### src/rtl/capture_ctrl.sv
// Logic-probe acquisition: circular BRAM capture with guaranteed pre-trigger window, masked level/edge trigger, dump handoff.
// Latency: BRAM write one cycle after sample_en; start_dump pulses the cycle after the last post-trigger sample. No backpressure: samples outside capture states are dropped.
module capture_ctrl #(
    parameter int AW   = 10,
    parameter int PRE  = 32,
    parameter int POST = 96
) (
    input  logic          clk,
    input  logic          rst,
    input  logic          sample_en,
    input  logic [7:0]    sample_in,
    input  logic          arm,
    input  logic          abort,
    input  logic [7:0]    trig_mask,
    input  logic [7:0]    trig_val,
    input  logic          trig_edge,
    output logic          we,
    output logic [AW-1:0] waddr,
    output logic [7:0]    wdata,
    output logic          start_dump,
    output logic [AW-1:0] start_addr,
    output logic [15:0]   count,
    input  logic          dump_busy,
    output logic          armed,
    output logic          triggered
);

    localparam logic [AW-1:0] PRE_A  = AW'(PRE);
    localparam logic [15:0]   PRE_C  = 16'(PRE);
    localparam logic [15:0]   POST_C = 16'(POST);
    localparam logic [15:0]   TOTAL  = 16'(PRE + POST);

    typedef enum logic [2:0] {
        S_IDLE, S_PREFILL, S_ARMED, S_POST, S_HANDOFF, S_WAIT_DUMP
    } state_t;

    state_t        state;
    logic [AW-1:0] wp;
    logic [AW-1:0] trig_addr;
    logic [15:0]   pre_cnt;
    logic [15:0]   post_cnt;
    logic          prev_match;
    logic          seen_busy;

    logic match;
    logic capturing;
    logic fire;

    assign match     = ((sample_in ^ trig_val) & trig_mask) == 8'h00;
    assign capturing = sample_en &&
                       (state == S_PREFILL || state == S_ARMED || state == S_POST);
    assign fire      = match && (!trig_edge || !prev_match);

    always_ff @(posedge clk or negedge rst) begin
        if (!rst) begin
            state      <= S_IDLE;
            we         <= 1'b0;
            waddr      <= '0;
            wdata      <= 8'h00;
            start_dump <= 1'b0;
            start_addr <= '0;
            count      <= TOTAL;
            armed      <= 1'b0;
            triggered  <= 1'b0;
            wp         <= '0;
            trig_addr  <= '0;
            pre_cnt    <= 16'd0;
            post_cnt   <= 16'd0;
            prev_match <= 1'b1;
            seen_busy  <= 1'b0;
        end else begin
            we         <= 1'b0;
            start_dump <= 1'b0;
            // The write belongs to the current state, even on an abort or transition cycle.
            if (capturing) begin
                we    <= 1'b1;
                waddr <= wp;
                wdata <= sample_in;
                wp    <= wp + 1'b1;
            end
            case (state)
                S_IDLE: begin
                    if (arm && !abort) begin
                        pre_cnt    <= 16'd0;
                        post_cnt   <= 16'd0;
                        prev_match <= 1'b1;
                        armed      <= 1'b1;
                        state      <= (PRE == 0) ? S_ARMED : S_PREFILL;
                    end
                end
                S_PREFILL: begin
                    if (abort) begin
                        state <= S_IDLE;
                        armed <= 1'b0;
                    end else if (sample_en) begin
                        prev_match <= match;
                        pre_cnt    <= pre_cnt + 16'd1;
                        if (pre_cnt + 16'd1 == PRE_C) state <= S_ARMED;
                    end
                end
                S_ARMED: begin
                    if (abort) begin
                        state <= S_IDLE;
                        armed <= 1'b0;
                    end else if (sample_en) begin
                        prev_match <= match;
                        if (fire) begin
                            trig_addr <= wp;
                            triggered <= 1'b1;
                            armed     <= 1'b0;
                            post_cnt  <= 16'd1;
                            if (POST == 1) begin
                                state      <= S_HANDOFF;
                                start_dump <= 1'b1;
                                start_addr <= wp - PRE_A;
                                count      <= TOTAL;
                            end else begin
                                state <= S_POST;
                            end
                        end
                    end
                end
                S_POST: begin
                    if (abort) begin
                        state     <= S_IDLE;
                        triggered <= 1'b0;
                    end else if (sample_en) begin
                        post_cnt <= post_cnt + 16'd1;
                        if (post_cnt + 16'd1 == POST_C) begin
                            state      <= S_HANDOFF;
                            start_dump <= 1'b1;
                            start_addr <= trig_addr - PRE_A;
                            count      <= TOTAL;
                        end
                    end
                end
                S_HANDOFF: begin
                    // start_dump is already high during this cycle, so an abort here cannot retract it.
                    seen_busy <= 1'b0;
                    if (abort) begin
                        state     <= S_IDLE;
                        triggered <= 1'b0;
                    end else begin
                        state <= S_WAIT_DUMP;
                    end
                end
                S_WAIT_DUMP: begin
                    if (dump_busy) begin
                        seen_busy <= 1'b1;
                    end else if (seen_busy) begin
                        state     <= S_IDLE;
                        triggered <= 1'b0;
                    end
                end
                default: state <= S_IDLE;
            endcase
        end
    end

endmodule

### config.mk
export PLATFORM = asap7
export DESIGN_NAME = capture_ctrl
export DESIGN_NICKNAME = d
export VERILOG_FILES = /design/src/rtl/capture_ctrl.sv
export SDC_FILE = /design/constraint.sdc
export NUM_CORES = 1
export LEC_CHECK = 0
export ABC_AREA = 1
export BUFFER_PORTS_ARGS = -buffer_cell BUFx2_ASAP7_75t_R
export CORE_MARGIN = 1
export CORE_UTILIZATION = 55
export CORNER = WC
export DETAILED_ROUTE_END_ITERATION = 8
export PLACE_DENSITY = 0.75
export SLEW_MARGIN = 30
export SYNTH_ARGS = -nofsm -noshare
export SYNTH_HDL_FRONTEND = slang
export SYNTH_SLANG_ARGS = --single-unit
### constraint.sdc
# times in ps, capacitances in fF
create_clock -name clk -period 645 [get_ports clk]
set_clock_uncertainty 5 [all_clocks]
set_input_delay 193.5 -clock clk [delete_from_list [all_inputs] [get_ports clk]]
set_output_delay 193.5 -clock clk [all_outputs]
set_load 1 [all_outputs]
======== After elaboration in Yosys (flattened, before gate mapping) ========
Cells that the tools add are included.
storage, ports and cells
  flip-flop bits (word level) ............. 89
  input bits .............................. 31
  word-level logic and storage cells ...... 123
cells by class
  add/subtract/negate cells ............... 4
  equal/unequal tests ..................... 28
  multiplexer cells ....................... 46
  bitwise operators ....................... 3
  reductions and logical operators ........ 28
operator list
  kind                                                                    number
  16-bit two-way mux                                                      8
  16-bit one-hot mux with 3 select lines                                  1
  3-bit two-way mux                                                       13
  16-bit by 1-bit adder with 16-bit output, second input constant         2
  16-bit one-hot mux with 2 select lines                                  1
  2-bit != test, second input constant                                    13
  1-bit two-way mux                                                       18
  3-bit one-hot mux with 6 select lines                                   1
  16-bit by 6-bit equality test with 1-bit output, second input constant  1
  16-bit by 7-bit equality test with 1-bit output, second input constant  1
  4-bit AND reduction                                                     4
  7-bit AND reduction                                                     2
  3-bit != test, second input constant                                    4
  10-bit by 1-bit adder with 10-bit output, second input constant         1
  10-bit by 6-bit subtractor with 10-bit output, second input constant    1
  9-bit AND reduction                                                     1
  3-bit nonzero test                                                      3
  8-bit bitwise AND                                                       1
  8-bit zero test                                                         1
  8-bit bitwise XOR                                                       1
  3-bit by 2-bit equality test with 1-bit output, second input constant   2
  3-bit equality test, second input constant                              2
  3-bit by 2-bit != test with 1-bit output, second input constant         2
  1-bit one-hot mux with 3 select lines                                   2
  other kinds (12)                                                        23

======== Logic depth before layout (Yosys ltp) ========
  word-level depth ........................ 8
  gate-level depth with buffers ........... 15
  depth with buffers taken out ............ 13

======== Least setup slack after synthesis ========
OpenSTA, ideal clock, no wires.
  kind .................................... input to register
  start ................................... input trig_val[6]
  end ..................................... register post_cnt[4]
  arrival time ............................ 511.4 ps
  required time ........................... 600.8 ps
  slack ................................... 89.4 ps
  cell stages on the path ................. 9
  buffers on the path ..................... 1
  cells stage by stage .................... XOR2x2 -> AO22x1 -> NOR2x1 -> AND3x1 -> NOR2x1 -> NOR2x1 -> BUFx2 -> NAND2x1 -> AOI22x1
between the ends
  cells in the longest elaborated chain, start to end .. 6
RTL lines
  what                                  line  source
  from (decl)                           15    input logic [7:0] trig_val,
  8-bit bitwise XOR                     49    assign match = ((sample_in ^ trig_val) & trig_mask) == 8'h00;
  8-bit bitwise AND                     49
  8-bit zero test                       49
  1-bit logical AND                     52    assign fire = match && (!trig_edge || !prev_match);
  2-bit != test (no source line)        n/a
  7-bit AND reduction (no source line)  n/a
  to (signal assigned)                  128   post_cnt <= post_cnt + 16'd1;
  to (decl)                             41    logic [15:0] post_cnt;
No other way between the ends.
A chain may end at the register's enable or synchronous reset.

======== Final worst setup path ========
  start ................................... register post_cnt[0]
  end ..................................... register start_addr[3]
between the ends
  cells in the longest elaborated chain, start to end .. 3
RTL lines
  what                                             line  source
  16-bit by 1-bit adder with 16-bit output         129   if (post_cnt + 16'd1 == POST_C) begin
  16-bit by 7-bit equality test with 1-bit output  129
  4-bit AND reduction (no source line)             n/a
  to (signal assigned)                             115   start_addr <= wp - PRE_A;
  to (signal assigned)                             132   start_addr <= trig_addr - PRE_A;
  to (decl)                                        21    output logic [AW-1:0] start_addr,
No other way between the ends.

==> out/metrics.cfg <==
[setup_path]
crit_buf_inv=2
critPathMaxFanout=14
rrSetupSlack_ps=55
cp-end-kind=flop
slowest_stage=DFFASRHQNx1
crit_chain=NOR2x2, NAND2x2, NOR2x1, NAND3x1, NAND2x1, OAI21x1, INVx3, NAND3x2, NOR2x2, INVx6, NAND2x1, OAI21x1
path_class=flop to flop
rr_endpoint=start_addr[3]
startpoint_type=flop
rr_worst_depth=12
r2r-start=post_cnt[0]
worstPathRequired_ps=707
arrival_ps=652
critical-path-top-delay-family=simple AND/OR/NAND/NOR gates
max_stage_delay_ps=120

[pwr]
p_per_area_nw_per_um2=5220
p_leak_nw=913
vdd_ir_drop_max_v=0.00164

[sta]
max_slew_margin=0.502
setup_viol=0
tightest_slew_ps=160
period_share=0.915
max_freq_ghz=1.69
period_minus_slack_ps=590
rsz0062_at_grt=no
slew_violations=0
tns_ps=0
hold_violations=0

[worst_hold_path]
worstHoldPathCells=1
hold_class=flop to flop
worstHoldEndpoint=start_addr[1]
worstHoldStart=trig_addr[1]

[logic_synthesis]
ys_types=32
ys_seq_elements=89
synthCells=650
synth_comb_area_leader=simple AND/OR/NAND/NOR gates
yosys_warnings=1
avgSynthCellArea_sq_um=0.130
synth_xor_area_frac=0.0419
synthAdderAreaFrac=0
synth_compound_area_frac=0.176
synth-simple-area-share=0.281
yosysSeqAreaShare=0.401
synth_area_sq_um=84.2

[route]
drc=0
antenna_left=0
wl_m2_um=560
routed_wl_um=1460
m3RoutedLength_um=716
drt_first_pass_iters=4
vias=5636
initialDrtViolationCount=168
m4_length_um=154
wl_per_cell_um=1.65
vias_per_cell=6.35

[run_status]
status=finished, final reports clean

[global_route]
grt_pass1_vias=5386
gr-total-overflow=0
grt_pass1_wl_um=2460
grtUsageTotal=0.0891
grt_max_degree=55

[die]
placeableCoreArea_sq_um=150
die_w_um=14.4
die-area_sq_um=207
fp-row-count=45
ioPinCount=79
start_util=0.563
die_y_um=14.4

[cts]
clk_latency_ps=97
post-cts-setup-buffers=0
clkTransAtPathRegs_ps=43
cts.root.buffer_cell=BUFx4
post_cts_resized=0
cts_buffer_depth=2
cts_tree=built
htree_num_levels=3
cts_buffers=9
clock-sinks=89
cts_hold_buffers=0

[cells_and_area]
nFillCells=813
syn_to_final_growth_pct=13.2
finish.instance_area_sq_um=95.3
final_common_cell=INVx1
drive_gt1_frac=0.211
final_cell_mix=INVx1, TIEHIx1, DFFASRHQNx1
num_antenna_cells=0
final_nets=823

[place]
gp_routability_congestion=0.573
place_hpwl_um=1130
dpl_cell_area_sq_um=93.2
placement.io_buffers=62

[run]
cap_violations=0

-- cell type report --
class | instances | area (sq um) | area share
clock buffer | 11 | 1.06 | 0.0112
tie | 105 | 4.59 | 0.0482
sequential | 89 | 33.7 | 0.354
tap | 90 | 2.62 | 0.0275
timing repair buffer | 72 | 5.83 | 0.0612
inverter | 109 | 4.90 | 0.0514
multi-input combinational | 406 | 42.1 | 0.441
clock inverter | 5 | 0.496 | 0.00520
-- cell usage after synthesis, drive strengths merged --
| cell | instances | share of area |
|---|---|---|
| DFFASRHQN | 89 | 0.40 |
| AND3 | 22 | 0.023 |
| NAND2 | 80 | 0.087 |
| TIELO | 1 | 0.00052 |
| XNOR2 | 1 | 0.0019 |
| AOI22 | 6 | 0.010 |
| OAI22 | 1 | 0.0017 |
| OR5 | 1 | 0.0014 |
| OR3 | 12 | 0.012 |
| OAI21 | 31 | 0.043 |
| INV | 109 | 0.058 |
| AND2 | 19 | 0.020 |
| OR4 | 1 | 0.0012 |
| TIEHI | 1 | 0.00052 |
| NAND3 | 13 | 0.026 |
| XOR2 | 21 | 0.040 |
| OA21 | 22 | 0.027 |
| OR2 | 1 | 0.0010 |
| AOI21 | 18 | 0.025 |
| AO21 | 48 | 0.050 |
| NOR3 | 8 | 0.015 |
| NOR2 | 87 | 0.095 |
| OA211 | 1 | 0.0014 |
| AO22 | 3 | 0.0047 |
| BUF | 44 | 0.040 |
| AO32 | 10 | 0.014 |
-- worst register-to-register path, stage delays in order, from the launching register on --
cell and delay, ps:
DFFASRHQNx1 120, NOR2x2 58, NAND2x2 53, NOR2x1 47, NAND3x1 39, NAND2x1 26, OAI21x1 27, INVx3 21
NAND3x2 33, NOR2x2 45, INVx6 45, NAND2x1 27, OAI21x1 15
-- through the flow --
stage | std cells | setup slack [ps] | utilization | total power, mW | hold WS (ps)
after CTS | 885 | 54.7 | 0.633 | 0.498 | 73.8
after global placement | 869 | 56.7 | 0.623 | 0.423 | 77.1
final | 887 | 54.9 | 0.637 | 0.498 | 71.3
after detailed placement | 869 | 49.4 | 0.623 | 0.427 | 78.1
after floorplan | 753 | 89.4 | - | 0.387 | 73.6
after global routing | 887 | 24.8 | 0.637 | 0.519 | 77.7
-- sequential cells by signal, indices dropped and copies added (netlist names) --
name and count:
armed 1, pre_cnt 16, triggered 1, prev_match 1, seen_busy 1, trig_addr 10, waddr 10, wp 10
start_addr 10, start_dump 1, wdata 8, we 1, post_cnt 16, state 3
-- layer usage --
layer / share of wire / up-vias / global-route usage
M1: - / 2207 / -
M2: 0.38 / 3106 / 0.202
M7: 0 / - / 0
M4: 0.11 / 37 / 0.0331
M3: 0.49 / 286 / 0.178
M5: 0.019 / 0 / 0.0236
M6: 0 / 0 / 0
-- worst max-delay path by stage --
stage | start | end | slack [ps] | depth (start not counted)
floorplan | trig_val[6] | post_cnt[4] | 89 | 9
global placement | sample_in[6] | post_cnt[4] | 57 | 10
detailed placement | sample_in[6] | post_cnt[5] | 49 | 9
CTS | post_cnt[0] | start_addr[3] | 55 | 12
global route | post_cnt[0] | start_addr[3] | 25 | 12
finish | post_cnt[0] | start_addr[3] | 55 | 12
-- cells by family (layout without fill, tap and decap cells) --
kind of cell	count (synthesis)	in the layout
AND/OR/NAND/NOR	244	244
buffers and inverters	153	197
AO/OA/AOI/OAI	140	140
flip-flops	89	89
XOR/XNOR	22	22
other	2	105
-- where the power goes --
group / switching (mW) / internal [mW]
sequential: 0.0347 / 0.154
clock: 0.0465 / 0.0259
combinational: 0.130 / 0.106
total: 0.211 / 0.286
(Power assumes the default switching activity.)
